**src/rtl/sram_rd_scheduler_if.sv**
```systemverilog
// Request, response and SRAM read-port bundle for sram_rd_scheduler.
// The scheduler uses the slave side; requesters and the SRAM model use the master side.
interface sram_rd_scheduler_if #(
  parameter int ADDR_WIDTH = 12,
  parameter int DATA_WIDTH = 64,
  parameter int LEN_WIDTH  = 8
);
  logic                  req0_valid;
  logic                  req0_ready;
  logic [ADDR_WIDTH-1:0] req0_addr;
  logic [LEN_WIDTH-1:0]  req0_len;
  logic                  req1_valid;
  logic                  req1_ready;
  logic [ADDR_WIDTH-1:0] req1_addr;
  logic [LEN_WIDTH-1:0]  req1_len;

  logic                  rsp0_valid;
  logic [DATA_WIDTH-1:0] rsp0_data;
  logic                  rsp0_last;
  logic                  rsp1_valid;
  logic [DATA_WIDTH-1:0] rsp1_data;
  logic                  rsp1_last;

  logic [ADDR_WIDTH-1:0] mem_read_address;
  logic                  mem_read_enable;
  logic [DATA_WIDTH-1:0] mem_read_data;
  logic                  mem_read_valid;

  modport slave (
    input  req0_valid, req0_addr, req0_len,
    input  req1_valid, req1_addr, req1_len,
    output req0_ready, req1_ready,
    output rsp0_valid, rsp0_data, rsp0_last,
    output rsp1_valid, rsp1_data, rsp1_last,
    output mem_read_address, mem_read_enable,
    input  mem_read_data, mem_read_valid
  );

  modport master (
    output req0_valid, req0_addr, req0_len,
    output req1_valid, req1_addr, req1_len,
    input  req0_ready, req1_ready,
    input  rsp0_valid, rsp0_data, rsp0_last,
    input  rsp1_valid, rsp1_data, rsp1_last,
    input  mem_read_address, mem_read_enable,
    output mem_read_data, mem_read_valid
  );
endinterface

```
**src/rtl/sram_rd_scheduler.sv**
```systemverilog
// Two-requester round-robin burst read scheduler for a single-port SRAM with
// one-cycle registered read data; responses are steered back by a delayed owner tag.
module sram_rd_scheduler #(
  parameter int ADDR_WIDTH = 12,
  parameter int DATA_WIDTH = 64,
  parameter int LEN_WIDTH  = 8
) (
  input  logic                 clk,
  input  logic                 reset_n,
  sram_rd_scheduler_if.slave   bus,
  output logic                 busy
);

  typedef enum logic {IDLE, BURST} state_t;

  state_t                state;
  state_t                state_next;
  logic [ADDR_WIDTH-1:0] base;
  logic [LEN_WIDTH-1:0]  len_q;
  logic [LEN_WIDTH-1:0]  count;
  logic                  owner;
  logic                  ptr;
  logic                  tag_d;
  logic                  last_d;
  logic                  pend;
  logic                  grant0;
  logic                  grant1;
  logic                  beat_last;
  logic                  rsp_hit;
  logic [DATA_WIDTH-1:0] rd_data;

  assign beat_last = (count == len_q);

  always_ff @(posedge clk or negedge reset_n) begin
    if (!reset_n) state <= IDLE;
    else          state <= state_next;
  end

  always_comb begin
    state_next = state;
    grant0     = 1'b0;
    grant1     = 1'b0;
    case (state)
      IDLE: begin
        grant0 = bus.req0_valid && (!bus.req1_valid || !ptr);
        grant1 = bus.req1_valid && (!bus.req0_valid ||  ptr);
        if (grant0 || grant1) state_next = BURST;
      end
      BURST: begin
        if (beat_last) state_next = IDLE;
      end
      default: state_next = IDLE;
    endcase
  end

  // count is left at len after a burst so the address output holds in IDLE
  always_ff @(posedge clk or negedge reset_n) begin
    if (!reset_n) begin
      base   <= '0;
      len_q  <= '0;
      count  <= '0;
      owner  <= 1'b0;
      ptr    <= 1'b0;
      tag_d  <= 1'b0;
      last_d <= 1'b0;
      pend   <= 1'b0;
    end else begin
      pend <= (state == BURST);
      if (state == BURST) begin
        tag_d  <= owner;
        last_d <= beat_last;
        if (!beat_last) count <= count + 1'b1;
      end else if (grant0 || grant1) begin
        base  <= grant1 ? bus.req1_addr : bus.req0_addr;
        len_q <= grant1 ? bus.req1_len  : bus.req0_len;
        count <= '0;
        owner <= grant1;
        ptr   <= ~grant1;
      end
    end
  end

  assign bus.req0_ready       = grant0 && reset_n;
  assign bus.req1_ready       = grant1 && reset_n;
  assign bus.mem_read_enable  = (state == BURST);
  assign bus.mem_read_address = base + ADDR_WIDTH'(count);

  // pend masks read data still in flight from a burst aborted by reset
  assign rsp_hit        = bus.mem_read_valid && pend;
  assign rd_data        = bus.mem_read_data;
  assign bus.rsp0_valid = rsp_hit && !tag_d;
  assign bus.rsp1_valid = rsp_hit &&  tag_d;
  assign bus.rsp0_last  = last_d && bus.rsp0_valid;
  assign bus.rsp1_last  = last_d && bus.rsp1_valid;
  assign bus.rsp0_data  = rd_data;
  assign bus.rsp1_data  = rd_data;

  assign busy = (state == BURST) || pend;

endmodule
```
**src/flat_wrapper.sv**
```systemverilog
// flat-port wrapper written by rule: the top's interface ports become plain ports
module sram_rd_scheduler_flat 
#(
  parameter int ADDR_WIDTH = 12,
  parameter int DATA_WIDTH = 64,
  parameter int LEN_WIDTH  = 8
)
  (clk, reset_n, busy, bus_req0_valid, bus_req0_addr, bus_req0_len, bus_req1_valid, bus_req1_addr, bus_req1_len, bus_req0_ready, bus_req1_ready, bus_rsp0_valid, bus_rsp0_data, bus_rsp0_last, bus_rsp1_valid, bus_rsp1_data, bus_rsp1_last, bus_mem_read_address, bus_mem_read_enable, bus_mem_read_data, bus_mem_read_valid);
  sram_rd_scheduler_if #(.ADDR_WIDTH(ADDR_WIDTH), .DATA_WIDTH(DATA_WIDTH), .LEN_WIDTH(LEN_WIDTH)) bus_i ();
  input  logic clk;
  input  logic reset_n;
  output logic busy;
  input wire logic [$bits(bus_i.req0_valid)-1:0] bus_req0_valid;
  input wire logic [$bits(bus_i.req0_addr)-1:0] bus_req0_addr;
  input wire logic [$bits(bus_i.req0_len)-1:0] bus_req0_len;
  input wire logic [$bits(bus_i.req1_valid)-1:0] bus_req1_valid;
  input wire logic [$bits(bus_i.req1_addr)-1:0] bus_req1_addr;
  input wire logic [$bits(bus_i.req1_len)-1:0] bus_req1_len;
  output wire logic [$bits(bus_i.req0_ready)-1:0] bus_req0_ready;
  output wire logic [$bits(bus_i.req1_ready)-1:0] bus_req1_ready;
  output wire logic [$bits(bus_i.rsp0_valid)-1:0] bus_rsp0_valid;
  output wire logic [$bits(bus_i.rsp0_data)-1:0] bus_rsp0_data;
  output wire logic [$bits(bus_i.rsp0_last)-1:0] bus_rsp0_last;
  output wire logic [$bits(bus_i.rsp1_valid)-1:0] bus_rsp1_valid;
  output wire logic [$bits(bus_i.rsp1_data)-1:0] bus_rsp1_data;
  output wire logic [$bits(bus_i.rsp1_last)-1:0] bus_rsp1_last;
  output wire logic [$bits(bus_i.mem_read_address)-1:0] bus_mem_read_address;
  output wire logic [$bits(bus_i.mem_read_enable)-1:0] bus_mem_read_enable;
  input wire logic [$bits(bus_i.mem_read_data)-1:0] bus_mem_read_data;
  input wire logic [$bits(bus_i.mem_read_valid)-1:0] bus_mem_read_valid;
  assign bus_i.req0_valid = bus_req0_valid;
  assign bus_i.req0_addr = bus_req0_addr;
  assign bus_i.req0_len = bus_req0_len;
  assign bus_i.req1_valid = bus_req1_valid;
  assign bus_i.req1_addr = bus_req1_addr;
  assign bus_i.req1_len = bus_req1_len;
  assign bus_req0_ready = bus_i.req0_ready;
  assign bus_req1_ready = bus_i.req1_ready;
  assign bus_rsp0_valid = bus_i.rsp0_valid;
  assign bus_rsp0_data = bus_i.rsp0_data;
  assign bus_rsp0_last = bus_i.rsp0_last;
  assign bus_rsp1_valid = bus_i.rsp1_valid;
  assign bus_rsp1_data = bus_i.rsp1_data;
  assign bus_rsp1_last = bus_i.rsp1_last;
  assign bus_mem_read_address = bus_i.mem_read_address;
  assign bus_mem_read_enable = bus_i.mem_read_enable;
  assign bus_i.mem_read_data = bus_mem_read_data;
  assign bus_i.mem_read_valid = bus_mem_read_valid;
  sram_rd_scheduler #(.ADDR_WIDTH(ADDR_WIDTH), .DATA_WIDTH(DATA_WIDTH), .LEN_WIDTH(LEN_WIDTH)) u_core (.clk(clk), .reset_n(reset_n), .bus(bus_i), .busy(busy));
endmodule
```
**config.mk**
```make
export PLATFORM = asap7
export DESIGN_NAME = sram_rd_scheduler_flat
export DESIGN_NICKNAME = d
export VERILOG_FILES = /design/src/rtl/sram_rd_scheduler_if.sv /design/src/rtl/sram_rd_scheduler.sv /design/src/flat_wrapper.sv
export SDC_FILE = /design/constraint.sdc
export NUM_CORES = 1
export LEC_CHECK = 0
export BUFFER_PORTS_ARGS = -buffer_cell BUFx2_ASAP7_75t_R
export CAP_MARGIN = 30
export CORE_MARGIN = 2
export CORE_UTILIZATION = 47
export CORNER = BC
export CTS_CLUSTER_SIZE = 20
export DETAILED_ROUTE_END_ITERATION = 6
export PLACE_DENSITY = 0.88
export SLEW_MARGIN = 20
export SYNTH_ARGS = -nofsm -noshare
export SYNTH_HDL_FRONTEND = slang
export SYNTH_SLANG_ARGS = --single-unit
```
**constraint.sdc**
```tcl
# times in ps, capacitances in fF
create_clock -name clk -period 630 [get_ports clk]
set_clock_uncertainty 5 [all_clocks]
set_input_delay 63 -clock clk [delete_from_list [all_inputs] [get_ports clk]]
set_output_delay 63 -clock clk [all_outputs]
set_load 2 [all_outputs]
```
**asap7_excerpts/config.mk**
```make
# Some lines of asap7/config.mk
# A value set with ?= is a default, which the design's own settings replace.
export DONT_USE_CELLS          = *x1p*_ASAP7* *xp*_ASAP7*
export DONT_USE_CELLS          += SDF* ICG*
export PLACE_DENSITY ?= 0.60
export MIN_ROUTING_LAYER       ?= M2
export MIN_CLK_ROUTING_LAYER   ?= M4
export MAX_ROUTING_LAYER       ?= M7
```
**asap7_excerpts/tech.lef**
```lef
# Some lines of asap7/lef/asap7_tech_1x_201209.lef
LAYER M2
  TYPE ROUTING ;
  DIRECTION HORIZONTAL ;
  WIDTH 0.018 ;
  PITCH 0.045 0.036 ;
END M2
LAYER M3
  TYPE ROUTING ;
  DIRECTION VERTICAL ;
  PITCH 0.036 ;
  WIDTH 0.018 ;
END M3
LAYER M4
  TYPE ROUTING ;
  DIRECTION HORIZONTAL ;
  PITCH 0.048 ;
  WIDTH 0.024 ;
END M4
LAYER M5
  TYPE ROUTING ;
  DIRECTION VERTICAL ;
  PITCH 0.048 ;
  WIDTH 0.024 ;
END M5
LAYER M6
  TYPE ROUTING ;
  DIRECTION HORIZONTAL ;
  PITCH 0.064 ;
  WIDTH 0.032 ;
END M6
LAYER M7
  TYPE ROUTING ;
  DIRECTION VERTICAL ;
  PITCH 0.064 ;
  WIDTH 0.032 ;
  TYPE ROUTING ;
  DIRECTION VERTICAL ;
END M7
# Some lines of asap7/lef/asap7sc7p5t_28_R_1x_220121a.lef
SITE asap7sc7p5t
  CLASS CORE ;
  SIZE 0.054 BY 0.270 ;
END asap7sc7p5t
```
**asap7_excerpts/setRC.tcl**
```tcl
# Some lines of asap7/setRC.tcl
# Resistance in kohm and capacitance in fF, per um of wire. Final timing uses extracted values instead.
set_layer_rc -layer M2 -resistance 4.62311E-02 -capacitance 1.84542E-01
set_layer_rc -layer M3 -resistance 3.63251E-02 -capacitance 1.53955E-01
set_layer_rc -layer M4 -resistance 2.03083E-02 -capacitance 1.89434E-01
set_layer_rc -layer M5 -resistance 1.93005E-02 -capacitance 1.71593E-01
set_layer_rc -layer M6 -resistance 1.18619E-02 -capacitance 1.76146E-01
set_layer_rc -layer M7 -resistance 1.25311E-02 -capacitance 1.47030E-01
set_wire_rc -signal -resistance 3.23151E-02 -capacitance 1.73323E-01
set_wire_rc -clock -resistance 5.13971E-02 -capacitance 1.44549E-01
```
**asap7_excerpts/cells.lib**
```liberty
/* Parts of the Liberty data used for synthesis and timing (excerpt, values as in the source). It
   holds, for a selection of cell families, the type with the most total area after synthesis of the
   first run. It also covers part of the worst setup path after synthesis of the first run. Some of
   that path's arcs have their delay table, in full. The other tables are samples, cut to their
   first index points. Units and nominal conditions, the same in each file, are given once.
   Everything else is left out. */
/* asap7/lib/NLDM/asap7sc7p5t_AO_RVT_FF_nldm_211120.lib.gz */
library (asap7sc7p5t_AO_RVT_FF_nldm_211120) {
  delay_model : table_lookup;
  capacitive_load_unit (1,ff);
  leakage_power_unit : "1pW";
  time_unit : "1ps";
  voltage_unit : "1V";
  nom_temperature : 0;
  nom_voltage : 0.77;
  operating_conditions (PVT_0P77V_0C) {
    process : 1;
    temperature : 0;
    voltage : 0.77;
  }
  cell (AO222x2_ASAP7_75t_R) {
    area : 0.17496;
    leakage_power () {
      value : 140.366;
    }
    pin (Y) {
      direction : output;
      function : "(A1 * A2) + (B1 * B2) + (C1 * C2)";
      max_capacitance : 92.16;
    }
    pin (A1) {
      direction : input;
      capacitance : 0.612009;
    }
    pin (A2) {
      direction : input;
      capacitance : 0.577875;
    }
    pin (B1) {
      direction : input;
      capacitance : 0.608173;
    }
    pin (B2) {
      direction : input;
      capacitance : 0.561761;
    }
    pin (C1) {
      direction : input;
      capacitance : 0.652363;
    }
    pin (C2) {
      direction : input;
      capacitance : 0.609353;
    }
  }
}
/* asap7/lib/NLDM/asap7sc7p5t_INVBUF_RVT_FF_nldm_220122.lib.gz */
library (asap7sc7p5t_INVBUF_RVT_FF_nldm_211120) {
  lu_table_template (delay_template_7x7_x1) {
    variable_1 : input_net_transition;
    variable_2 : total_output_net_capacitance;
  }
  cell (BUFx2_ASAP7_75t_R) {
    area : 0.0729;
    leakage_power () {
      value : 86.9786;
    }
    pin (Y) {
      direction : output;
      function : "A";
      max_capacitance : 92.16;
    }
    pin (A) {
      direction : input;
      capacitance : 0.577042;
    }
  }
  cell (BUFx6f_ASAP7_75t_R) {
    area : 0.1458;
    pin (Y) {
      direction : output;
      function : "A";
      max_capacitance : 184.32;
      timing () {
        related_pin : "A";
        timing_sense : positive_unate;
        timing_type : combinational;
        cell_fall (delay_template_7x7_x1) {
          index_1 ("5, 10, 20, 40, 80, 160, 320");
          index_2 ("2.88, 5.76, 11.52, 23.04, 46.08, 92.16, 184.32");
          values ( \
            "11.6621, 13.293, 16.0337, 20.8956, 30.1405, 48.369, 84.7359", \
            "13.3651, 14.9841, 17.745, 22.5971, 31.841, 50.0699, 86.4332", \
            "16.4406, 18.0847, 20.795, 25.6444, 34.9128, 53.1437, 89.5148", \
            "20.8547, 22.59, 25.426, 30.38, 39.6808, 57.9089, 94.2168", \
            "27.0463, 28.9333, 31.9833, 37.1106, 46.4456, 64.7215, 101.006", \
            "35.7222, 37.8226, 41.1084, 46.4533, 55.8543, 74.0139, 110.301", \
            "48.2373, 50.5824, 54.2681, 60.1279, 69.7688, 87.9994, 124.265" \
          );
        }
      }
    }
    pin (A) {
      direction : input;
      capacitance : 1.33316;
    }
  }
}
/* asap7/lib/NLDM/asap7sc7p5t_OA_RVT_FF_nldm_211120.lib.gz */
library (asap7sc7p5t_OA_RVT_FF_nldm_211120) {
  lu_table_template (delay_template_7x7_x1) {
    variable_1 : input_net_transition;
    variable_2 : total_output_net_capacitance;
  }
  cell (OA31x2_ASAP7_75t_R) {
    area : 0.2187;
    pin (Y) {
      direction : output;
      function : "(A1 * B1) + (A2 * B1) + (A3 * B1)";
      max_capacitance : 92.16;
      timing () {
        related_pin : "A2";
        timing_sense : positive_unate;
        timing_type : combinational;
        cell_fall (delay_template_7x7_x1) {
          index_1 ("5, 10, 20, 40, 80, 160, 320");
          index_2 ("1.44, 2.88, 5.76, 11.52, 23.04, 46.08, 92.16");
          values ( \
            "16.9133, 19.444, 23.619, 30.912, 44.5611, 71.363, 124.811", \
            "18.0389, 20.5606, 24.7433, 32.0364, 45.698, 72.4993, 125.951", \
            "20.169, 22.7025, 26.8755, 34.1278, 47.7733, 74.5721, 128.016", \
            "23.3305, 25.9597, 30.285, 37.6768, 51.4111, 78.2334, 131.679", \
            "27.9341, 30.7251, 35.1035, 42.5763, 56.5004, 83.4351, 136.868", \
            "33.9948, 36.9743, 41.6857, 49.3493, 63.28, 90.241, 143.878", \
            "41.6409, 45.0801, 50.1048, 58.4495, 72.5127, 99.4901, 153.109" \
          );
        }
      }
    }
    pin (A1) {
      direction : input;
      capacitance : 0.976859;
    }
    pin (A2) {
      direction : input;
      capacitance : 0.981166;
    }
    pin (A3) {
      direction : input;
      capacitance : 1.15869;
    }
    pin (B1) {
      direction : input;
      capacitance : 0.556164;
    }
  }
}
/* asap7/lib/NLDM/asap7sc7p5t_SEQ_RVT_FF_nldm_220123.lib */
library (asap7sc7p5t_SEQ_RVT_FF_nldm_220123) {
  power_lut_template (passive_power_template_7x1) {
    variable_1 : input_transition_time;
  }
  cell (DFFASRHQNx1_ASAP7_75t_R) {
    area : 0.37908;
    leakage_power () {
      value : 190.671;
    }
    pin (QN) {
      direction : output;
      function : "IQN";
      max_capacitance : 46.08;
    }
    pin (CLK) {
      direction : input;
      capacitance : 0.503152;
      internal_power () {
        when : "(!D * !RESETN * !SETN * !QN)";
        rise_power (passive_power_template_7x1) {
          index_1 ("5, 10, 20");
          values ( \
            "0.3345, 0.32966, 0.324972" \
          );
        }
      }
    }
    pin (D) {
      direction : input;
      capacitance : 0.623429;
    }
    pin (RESETN) {
      direction : input;
      capacitance : 0.802909;
    }
    pin (SETN) {
      direction : input;
      capacitance : 1.16446;
    }
    ff (IQN,IQNN) {
      clear : "!SETN";
      clocked_on : "CLK";
      next_state : "!D";
      preset : "!RESETN";
    }
  }
}
```
=== After elaboration in Yosys (flattened, before gate mapping) ===
Cells that the tools add are included.

* Register bits after elaboration: 34
* Output and inout bits: 148

* Add/sub/neg operators: 2
* Equality and inequality tests: 2
* Mux-type cells: 10
* Bitwise logic cells: 2
* Reduce and logical (&&, ||, !) cells: 21

{| class="wikitable"
|+ Operators with widths
! cell !! number
|-
| $mux W8 || 4
|-
| $add A12 B8 Y12 || 1
|-
| $mux W12 || 1
|-
| $logic_and A1 B1 Y1 || 9
|-
| $add A8 B1 Y8 const B || 1
|-
| $eq A8 B8 Y1 || 1
|-
| $logic_or A1 B1 Y1 || 5
|-
| $logic_not A1 Y1 || 4
|-
| $mux W1 || 4
|-
| $reduce_and A2 Y1 || 2
|-
| $ne A2 B2 Y1 const B || 1
|-
| $not A1 Y1 || 2
|-
| $pmux W1 S2 || 1
|-
| $reduce_bool A2 Y1 || 1
|}

=== Longest topological paths before layout ===
Gate-level depths: netlist of the first run.

* Depth after elaboration: 7
* Mapped depth: 8
* Depth with buffers taken out: 7

=== Least setup slack after synthesis of the first run ===
Ideal clock, no wire load.

* Path type: register to output
* From: register u_core.count[0]
* To: output port bus_mem_read_address[10]
* Arrival time: 210.9 ps
* Path slack: 351.1 ps
* Cell stages (with the launch flop): 9
* Buffers on the path: 1
* Cells stage by stage: DFFASRHQNx1 -> BUFx6f -> NOR2x1 -> FAx1 -> MAJx2 -> OA221x2 -> OA31x2 -> OA21x2 -> XOR2x2

* Longest elaborated chain between the ends: 1

{| class="wikitable"
|+ RTL lines
! element !! line !! RTL
|-
| from (decl) || sram_rd_scheduler.sv:20 || <nowiki>logic [LEN_WIDTH-1:0] count;</nowiki>
|-
| from (signal assigned) || sram_rd_scheduler.sv:72 || <nowiki>if (!beat_last) count <= count + 1'b1;</nowiki>
|-
| $add A12 B8 Y12 || sram_rd_scheduler.sv:86 || <nowiki>assign bus.mem_read_address = base + ADDR_WIDTH'(count);</nowiki>
|-
| to (decl) || flat_wrapper.sv:27 || <nowiki>output wire logic [$bits(bus_i.mem_read_address)-1:0] bus_mem_read_address;</nowiki>
|}

No other way between the ends.

=== Worst setup path after layout of the first run ===
* From: register u_core.count[0]
* To: output port bus_mem_read_address[9]

The elaborated chain is that of the path after synthesis.

=== Cells and area after synthesis of the first run, for the excerpt's cell types ===
{| class="wikitable"
|+ Cells by type
! cell !! number !! area of all instances (um2)
|-
| DFFASRHQNx1 || 34 || 12.889
|-
| BUFx2 || 138 || 10.060
|-
| AO222x2 || 15 || 2.624
|-
| BUFx6f || 5 || 0.729
|-
| OA31x2 || 1 || 0.219
|-
| types not in the excerpt (34) || 186 || 19.187
|-
| total || 379 || 45.708
|}

=== Slew, load and delay along the worst setup path after synthesis of the first run ===
Ideal clock, no wire load.

* Path type: register to output
* Launch clock arrival: 0.0 ps

{| class="wikitable"
|+ Arc by arc
! cell !! pins !! edges !! input transition (ps) !! output load (fF) !! arc delay (ps)
|-
| DFFASRHQNx1 || CLK->QN || rise->fall || 0.0 || 2.40 || 43.1
|-
| BUFx6f || A->Y || fall->fall || 24.3 || 8.51 || 20.4
|-
| NOR2x1 || A->Y || fall->rise || 11.1 || 1.65 || 10.8
|-
| FAx1 || CI->CON || rise->fall || 19.2 || 2.00 || 20.6
|-
| MAJx2 || C->Y || fall->fall || 30.3 || 2.07 || 26.4
|-
| OA221x2 || B2->Y || fall->fall || 11.2 || 2.07 || 25.7
|-
| OA31x2 || A2->Y || fall->fall || 11.9 || 2.34 || 20.0
|-
| OA21x2 || A2->Y || fall->fall || 12.0 || 1.08 || 18.3
|-
| XOR2x2 || B->Y || fall->rise || 7.2 || 2.00 || 25.5
|}

* Arrival time: 210.9 ps
* Data required time: 562.0 ps
* Path slack: 351.1 ps

==> results.json, run 1 <==
{
  "final_core_util_pct": 47.2,
  "hold_depth": 2,
  "yosys_warnings": 1,
  "cts_buffers": 5,
  "overflow": 0,
  "fmax_mhz": 2770,
  "clockRootBuffer": "BUFx2",
  "rr_worst_depth": 5,
  "avgSynthCellArea_um2": 0.121,
  "setup_tns_ps": 0,
  "die-area_um2": 192,
  "cts_repair_resize_count": 0,
  "critPathKind": "reg -> out",
  "area_growth_pct": -4.53,
  "core_um2": 92.4,
  "cp_data_required_time_ps": 562,
  "path_clk_slew_ps": 25,
  "power_leakage_nw": 26.2,
  "drive_above_1_share_pct": 45.3,
  "remaining_drc_errors": 0,
  "min_from": "bus_req1_len[5]",
  "rsz0062_at_grt": "no",
  "postRouteAntennaNets": 0,
  "dr.pass1.iters": 4,
  "routedWlPerCell_um": 2.17,
  "powerDensity_mw_per_mm2": 2460,
  "r2r-start": "u_core.count[4]",
  "clk_latency_ps": 40,
  "cts_tree": "built",
  "syn_area_um2": 45.7,
  "ir_drop_mv": 0.868,
  "min_to": "u_core.len_q[5]",
  "yosysSeqAreaShare_pct": 28.2,
  "drt_wl_total_um": 891,
  "boundaryPins": 257,
  "die_y_um": 13.9,
  "post-route-min-period_ps": 361,
  "postCtsSetupRepairBufs": 0,
  "status": "completed",
  "post-route-period-util_pct": 57.4,
  "wl_m4_um": 141,
  "nFillCells": 442,
  "combPwrFrac_pct": 10.1,
  "grt_usage_pct": 5.40,
  "die_w_um": 13.9,
  "drt-vias-per-instance": 7.09,
  "crit_slowest_cell": "DFFASRHQNx1",
  "reg2reg_slack_ps": 391,
  "fin_ws_ps": 269,
  "vias": 2908,
  "switching_share_pct": 32.5,
  "grt_pass1_wl_um": 1370,
  "intPower_mw": 0.0723,
  "dr_wl_m3_um": 374,
  "critPathMaxFanout": 11,
  "synth.ff_latch_count": 34,
  "ys_types": 39,
  "row_count": 35,
  "grt_pass1_vias": 2677,
  "grt_max_degree": 37,
  "start_util_pct": 49.5,
  "hold_buffers": 0,
  "synthCells": 379,
  "power_frac_clock_pct": 40.7,
  "power_switching_mw": 0.0349,
  "synth_top_cell_area_share_pct": 28.2,
  "final_cell_mix": "BUFx2 (70), INVx1 (40), DFFASRHQNx1 (34), TIEHIx1 (34)",
  "drv_slew": 0,
  "place_hpwl_um": 711,
  "antennaDiodeCount": 0,
  "crit_chain": "NOR2x1 > FAx1 > MAJx2 > OA221x2 > OA31x2 > OA21x2 > XNOR2x2 > BUFx2",
  "max_stage_delay_ps": 75,
  "holdCritPathClass": "in -> reg",
  "place_congestion": 0.553,
  "start_kind": "flop",
  "final_common_cell": "BUFx2",
  "drtIter0Drc": 92,
  "arrival_ps": 293,
  "maxSlewHeadroom_pct": 53.2,
  "worst_pin_slew_ps": 150,
  "endpoint_kind": "output port",
  "seq_area_um2": 12.9,
  "cts_htree_levels": 2,
  "finalHoldViolCount": 0,
  "layout.nets": 449,
  "rr_endpoint": "u_core.count[5]",
  "pre_cts_ws_ps": 315,
  "synth_top_area_cell": "DFFASRHQNx1",
  "m2_length_um": 297,
  "synth_area_leaders": "DFFASRHQNx1 (28%), BUFx2 (22%), AO222x2 (5.7%), XNOR2x2 (5.3%), INVx1 (3.8%)",
  "numPortBuffers": 64,
  "maxCapViolations": 0,
  "finalSetupViolations": 0,
  "cts.path.max_buffers": 2,
  "power_frac_seq_pct": 49.2,
  "multiInputGateArea_um2": 20.0,
  "cts_sinks": 34
}
worst max-delay path, delay by kind of cell (launching register included):
family | cells | cell delay, ps
DFF | 1 | 75
AOI/OAI and AO/OA | 3 | 61
adders and majority gates | 2 | 53
xor gates and xnor gates | 1 | 25
and+or+nand+nor | 1 | 23
buffers and inverters | 1 | 16
stage by stage:
step,area (µm²),hold WS (ps),instances,power [mW]
2_1_floorplan,47.2,33.2,412,0.0828
3_3_place_gp,42.9,34.4,401,0.0651
3_5_place_dp,43.0,35.3,402,0.0652
4_1_cts,43.6,32.7,410,0.107
5_1_grt,43.6,30.8,410,0.110
6_report,43.6,32.5,410,0.107
sequential cells by signal (all words and copies together), names as in the netlist:
name	flops
u_core.bus.mem_read_enable	1
u_core.ptr	1
u_core.owner	1
u_core.tag_d	1
u_core.count	8
u_core.len_q	8
u_core.base	12
u_core.last_d	1
u_core.pend	1
synthesized netlist by cell type, drive strengths merged:
| master | instances |
|---|---|
| BUF | 145 |
| INV | 41 |
| DFFASRHQN | 34 |
| AO222 | 15 |
| XNOR2 | 15 |
| NAND2 | 13 |
| AND3 | 10 |
| XOR2 | 10 |
| AND2 | 9 |
| OR3 | 9 |
| AO21 | 8 |
| OA21 | 8 |
| AO31 | 6 |
| AOI21 | 6 |
| NOR2 | 6 |
| OA211 | 6 |
| OR4 | 6 |
| MAJ | 4 |
| AND4 | 3 |
| AOI22 | 3 |
| OA22 | 3 |
| OAI21 | 3 |
| AO221 | 2 |
| AO22 | 2 |
| OR2 | 2 |
| OR5 | 2 |
| AO32 | 1 |
| AOI221 | 1 |
| FA | 1 |
| NAND3 | 1 |
| OA221 | 1 |
| OA31 | 1 |
| OAI22 | 1 |
| TIEHI | 1 |
per-layer routing:
layer | share of wire, % | track usage (%) | vias up
M1 | - | - | 1024
M2 | 33 | 11.3 | 1406
M3 | 42 | 9.57 | 259
M4 | 16 | 3.05 | 168
M5 | 8.1 | 2.49 | 51
M6 | 0.56 | 0.532 | 0
M7 | 0 | 0 | -
cell type report:
type                            count  share of cell area (%)
Clock inverter                      2                   0.368
Tie cell                           34                    3.41
Sequential cell                    34                    29.5
Tap cell                           70                    4.68
Multi-Input combinational cell    158                    45.8
Timing Repair Buffer               65                    11.0
Inverter                           41                    4.14
Clock buffer                        6                    1.00
worst max-delay path by stage:
stage	start	endpoint	slack, ps	cells past startpoint
floorplan	u_core.count[0]	bus_mem_read_address[10]	351	8
global placement	u_core.count[0]	bus_mem_read_address[8]	320	8
detailed placement	u_core.count[0]	bus_mem_read_address[9]	315	8
CTS	u_core.count[0]	bus_mem_read_address[9]	269	8
global route	u_core.count[0]	bus_mem_read_address[9]	261	8
finish	u_core.count[0]	bus_mem_read_address[9]	269	8
cells by family (layout without fill, tap and decap cells):
group	count (synthesis)	in the layout	share of synthesized area, %
fa+ha+maj	5	5	1.59
buf+inv	186	114	27.9
xor+xnor	25	25	8.80
simple gates	61	61	12.3
other cells	1	34	0.0957
compound gates	67	67	21.1
flops	34	34	28.2
power groups by stage:
stage | logic (mW) | clock network, mW | registers [mW]
after floorplan | 0.0283 | 0 | 0.0545
after global placement | 0.0106 | 0 | 0.0545
after detailed placement | 0.0107 | 0 | 0.0545
after CTS | 0.0108 | 0.0440 | 0.0527
after global routing | 0.0115 | 0.0462 | 0.0527
final | 0.0108 | 0.0437 | 0.0527
(Power assumes the default switching activity.)
==> run 2: changes to the inputs <==
--- a/config.mk
+++ b/config.mk
@@ -8,11 +8,11 @@
 export BUFFER_PORTS_ARGS = -buffer_cell BUFx2_ASAP7_75t_R
 export CAP_MARGIN = 30
 export CORE_MARGIN = 2
-export CORE_UTILIZATION = 47
+export CORE_UTILIZATION = 44
 export CORNER = BC
 export CTS_CLUSTER_SIZE = 20
 export DETAILED_ROUTE_END_ITERATION = 6
-export PLACE_DENSITY = 0.88
+export PLACE_DENSITY = 0.84
 export SLEW_MARGIN = 20
 export SYNTH_ARGS = -nofsm -noshare
 export SYNTH_HDL_FRONTEND = slang
==> constraint.sdc (replaced) <==
# times in ps, capacitances in fF
create_clock -name clk -period 370 [get_ports clk]
set_clock_uncertainty 5 [all_clocks]
set_input_delay 37 -clock clk [delete_from_list [all_inputs] [get_ports clk]]
set_output_delay 37 -clock clk [all_outputs]
set_load 2 [all_outputs]
==> results.json, run 2 (synthesis gave the netlist of run 1 again) <==
{
  "status": "completed",
  "regMostFlops": "u_core.base",
  "grt_pass1_wl_um": 1360,
  "fmax_mhz": 2990,
  "numPortBuffers": 64,
  "critPathKind": "reg -> out",
  "layout.nets": 449,
  "drt_wl_total_um": 889,
  "die_w_um": 14.2,
  "dr.pass1.iters": 3,
  "start_util_pct": 45.3,
  "die-area_um2": 201,
  "row_count": 37,
  "final_cell_mix": "BUFx2 (70), INVx1 (40), DFFASRHQNx1 (34), TIEHIx1 (34)",
  "final_common_cell": "BUFx2",
  "place_hpwl_um": 714,
  "overflow": 0,
  "start_kind": "flop",
  "clk_latency_ps": 38,
  "total_power_mw": 0.207,
  "finalHoldViolCount": 0,
  "drv_slew": 0,
  "post-route-min-period_ps": 334,
  "worst_pin_slew_ps": 148,
  "ir_drop_mv": 1.27,
  "clockRootBuffer": "BUFx2",
  "core_um2": 101,
  "drt-vias-per-instance": 7.10,
  "cts_tree": "built",
  "grt_max_degree": 37,
  "powerDensity_mw_per_mm2": 4710,
  "maxCapViolations": 0,
  "hold_depth": 2,
  "rr_worst_depth": 5,
  "cp_data_required_time_ps": 328,
  "holdCritPathClass": "in -> reg",
  "critPathMaxFanout": 11,
  "grt_pass1_vias": 2643,
  "largest_register_ffs": 12,
  "routedWlPerCell_um": 2.15,
  "maxSlewHeadroom_pct": 53.9,
  "arrival_ps": 292,
  "pre_cts_ws_ps": 80.2,
  "drtIter0Drc": 96,
  "vias": 2940,
  "antennaDiodeCount": 0,
  "endpoint_kind": "output port",
  "whs_ps": 6.92,
  "boundaryPins": 257,
  "hold_buffers": 0,
  "postCtsSetupRepairBufs": 0,
  "cts.path.max_buffers": 2,
  "postRouteAntennaNets": 0,
  "cts_sinks": 34,
  "rsz0062_at_grt": "no",
  "power_leakage_nw": 26.4,
  "place_congestion": 0.545,
  "cts_buffers": 5,
  "top_regs": "u_core.base (12), u_core.count (8), u_core.len_q (8)",
  "fin_ws_ps": 35.5,
  "finalSetupViolations": 0,
  "area_growth_pct": -3.86,
  "cts_repair_resize_count": 0,
  "die_y_um": 14.2,
  "path_clk_slew_ps": 24,
  "cts_htree_levels": 2,
  "post-route-period-util_pct": 90.4,
  "grt_usage_pct": 5.27,
  "setup_tns_ps": 0,
  "drive_above_1_share_pct": 45.3,
  "remaining_drc_errors": 0
}
run 2: routing by layer:
layer	routed length, µm	track usage [%]	up-vias
M7	0	0	-
M6	9	0.584	0
M5	71	2.32	56
M4	108	2.56	162
M3	403	10.5	218
M2	295	10.1	1479
M1	-	-	1025
run 2: per-stage QoR:
step	instance area, µm²	utilization (%)	std cells
2_1_floorplan	47.2	-	412
3_3_place_gp	43.1	42.7	406
3_5_place_dp	43.1	42.7	406
4_1_cts	43.9	43.6	414
5_1_grt	43.9	43.6	414
6_report	43.9	43.6	414
run 2: worst max-delay path, stage by stage, from the launching register on:
cell and delay (ps):
DFFASRHQNx1 74, NOR2x1 23, FAx1 30, MAJx2 25, OA221x2 19, OA31x2 24
MAJx2 19, XNOR2x2 24, BUFx2 15
run 2: final timing paths:
kind,start,endpoint,slack [ps]
min in group asynchronous,reset_n,u_core.bus.mem_read_enable,10
max in group asynchronous,reset_n,u_core.base[7],326
worst max-delay path,u_core.count[0],bus_mem_read_address[8],36
worst min register to register,u_core.owner,u_core.owner,35
worst max register to register,u_core.count[4],u_core.count[5],132
worst min-delay path,bus_req1_addr[3],u_core.base[3],7
run 2: area by class of cell:
cell class,count,area [µm²]
repair buffers,65,4.75
inverters,41,1.81
flip-flops and latches,34,12.9
multi-input cells,158,20.0
tie cells,34,1.49
well taps,74,2.16
fillers,497,56.9
clock buffers,8,0.846
run 2: power by group:
part           switching, mW  internal (mW)  total [mW]
Clock                 0.0468         0.0519      0.0987
Sequential                 0         0.0897      0.0897
Combinational         0.0101        0.00846      0.0186
==> run 3: changes to the inputs <==
--- a/config.mk
+++ b/config.mk
@@ -7,12 +7,14 @@
 export LEC_CHECK = 0
 export BUFFER_PORTS_ARGS = -buffer_cell BUFx2_ASAP7_75t_R
 export CAP_MARGIN = 30
+export CELL_PAD_IN_SITES_DETAIL_PLACEMENT = 0
+export CELL_PAD_IN_SITES_GLOBAL_PLACEMENT = 1
 export CORE_MARGIN = 2
-export CORE_UTILIZATION = 44
+export CORE_UTILIZATION = 31
 export CORNER = BC
 export CTS_CLUSTER_SIZE = 20
 export DETAILED_ROUTE_END_ITERATION = 6
-export PLACE_DENSITY = 0.84
+export PLACE_DENSITY_LB_ADDON = 0.1
 export SLEW_MARGIN = 20
 export SYNTH_ARGS = -nofsm -noshare
 export SYNTH_HDL_FRONTEND = slang
==> results.json, run 3 (synthesis gave the netlist of run 1 again) <==
{
  "combPwrFrac_pct": 8.1,
  "setup_tns_ps": 0,
  "power_switching_mw": 0.0624,
  "top_regs": "u_core.base (12), u_core.count (8), u_core.len_q (8)",
  "power_frac_seq_pct": 39.0,
  "cts_tree": "built",
  "endpoint_kind": "output port",
  "rr_endpoint": "u_core.count[5]",
  "critPathKind": "reg -> out",
  "maxSlewHeadroom_pct": 49.3,
  "min_to": "u_core.len_q[5]",
  "power_leakage_nw": 26.8,
  "reg2reg_slack_ps": 126,
  "rsz0062_at_grt": "no",
  "place_hpwl_um": 761,
  "r2r-start": "u_core.count[4]",
  "row_count": 44,
  "grt_usage_pct": 4.69,
  "cts_buffers": 5,
  "worst_pin_slew_ps": 162,
  "powerDensity_mw_per_mm2": 5170,
  "finalHoldViolCount": 0,
  "grt_pass1_wl_um": 1530,
  "start_kind": "flop",
  "drt_wl_total_um": 1020,
  "cts_sinks": 34,
  "post-route-period-util_pct": 90.9,
  "intPower_mw": 0.169,
  "cts_repair_resize_count": 0,
  "overflow": 0,
  "die_y_um": 16.1,
  "drive_above_1_share_pct": 45.5,
  "dr.pass1.iters": 4,
  "fin_ws_ps": 33.8,
  "critPathMaxFanout": 9,
  "drv_slew": 0,
  "arrival_ps": 294,
  "switching_share_pct": 27.0,
  "remaining_drc_errors": 0,
  "numPortBuffers": 64,
  "core_um2": 143,
  "vias": 2866,
  "routedWlPerCell_um": 2.37,
  "antennaDiodeCount": 0,
  "largest_register_ffs": 12,
  "power_frac_clock_pct": 52.9,
  "cp_data_required_time_ps": 328,
  "maxCapViolations": 0,
  "drtIter0Drc": 75,
  "grt_max_degree": 37,
  "start_util_pct": 32.0,
  "layout.nets": 450,
  "cts_htree_levels": 2,
  "grt_pass1_vias": 2686,
  "clockRootBuffer": "BUFx4",
  "status": "completed",
  "die-area_um2": 261,
  "finalSetupViolations": 0,
  "cts.path.max_buffers": 2,
  "ir_drop_mv": 1.94,
  "min_from": "bus_req1_len[5]",
  "postCtsSetupRepairBufs": 0,
  "holdCritPathClass": "in -> reg",
  "rr_worst_depth": 5,
  "hold_depth": 2,
  "place_congestion": 0.554,
  "area_growth_pct": -2.33,
  "fmax_mhz": 2970,
  "final_common_cell": "BUFx2",
  "postRouteAntennaNets": 0,
  "startpoint": "u_core.count[1]",
  "post-route-min-period_ps": 336,
  "final_cell_mix": "BUFx2 (64), INVx1 (40), DFFASRHQNx1 (34), TIEHIx1 (34)",
  "die_w_um": 16.1,
  "regMostFlops": "u_core.base",
  "path_clk_slew_ps": 19,
  "drt-vias-per-instance": 6.68,
  "hold_buffers": 0,
  "boundaryPins": 257,
  "clk_latency_ps": 43,
  "final_core_util_pct": 31.2,
  "pre_cts_ws_ps": 83.0
}
==> run 3: power by group through the flow <==
stage	Clock, mW	Combinational (mW)	Sequential, mW
5_1_grt	0.129	0.0200	0.0900
6_report	0.122	0.0186	0.0901
2_1_floorplan	0	0.0482	0.0927
3_3_place_gp	0	0.0186	0.0928
4_1_cts	0.126	0.0188	0.0901
3_5_place_dp	0	0.0188	0.0928
==> run 3: through the flow <==
stage	instance area (µm²)	hold slack, ps	std cells	power, mW
after floorplan	47.2	15.1	412	0.141
after global placement	43.6	34.8	421	0.111
after detailed placement	43.6	35.1	421	0.112
after CTS	44.6	2.79	429	0.235
after global routing	44.6	2.13	429	0.239
final	44.6	3.99	429	0.231
==> run 3: final cells by class <==
cell class              count  area, µm²
fillers                   721       98.4
clock inverters             1     0.0729
inverters                  41       1.81
well taps                  88       2.57
flip-flops and latches     34       12.9
tie cells                  34       1.49
repair buffers             66       4.84
multi-input cells         158       20.0
clock buffers               7      0.977
==> run 3: routing by layer <==
layer / wire [µm] / vias to the layer above / global-route usage, %
M1: - / 1025 / -
M2: 413 / 1498 / 9.89
M3: 436 / 112 / 8.46
M4: 97 / 183 / 2.39
M5: 63 / 48 / 2.02
M6: 6 / 0 / 0.449
M7: 0 / - / 0
==> run 3: critical path: stages (launching register included) <==
cell and delay [ps]:
DFFASRHQNx1 69, INVx2 23, FAx1 23, MAJx2 28, OA221x2 26, OA31x2 22, OA21x2 19, XOR2x2 23
BUFx2 15
==> run 3: worst max path at each step <==
stage / cells after the start / slack, ps / to
after floorplan: 8 / 117 / bus_mem_read_address[10]
after global placement: 8 / 86 / bus_mem_read_address[10]
after detailed placement: 8 / 83 / bus_mem_read_address[10]
after CTS: 8 / 34 / bus_mem_read_address[10]
after global routing: 8 / 24 / bus_mem_read_address[10]
final: 8 / 34 / bus_mem_read_address[10]
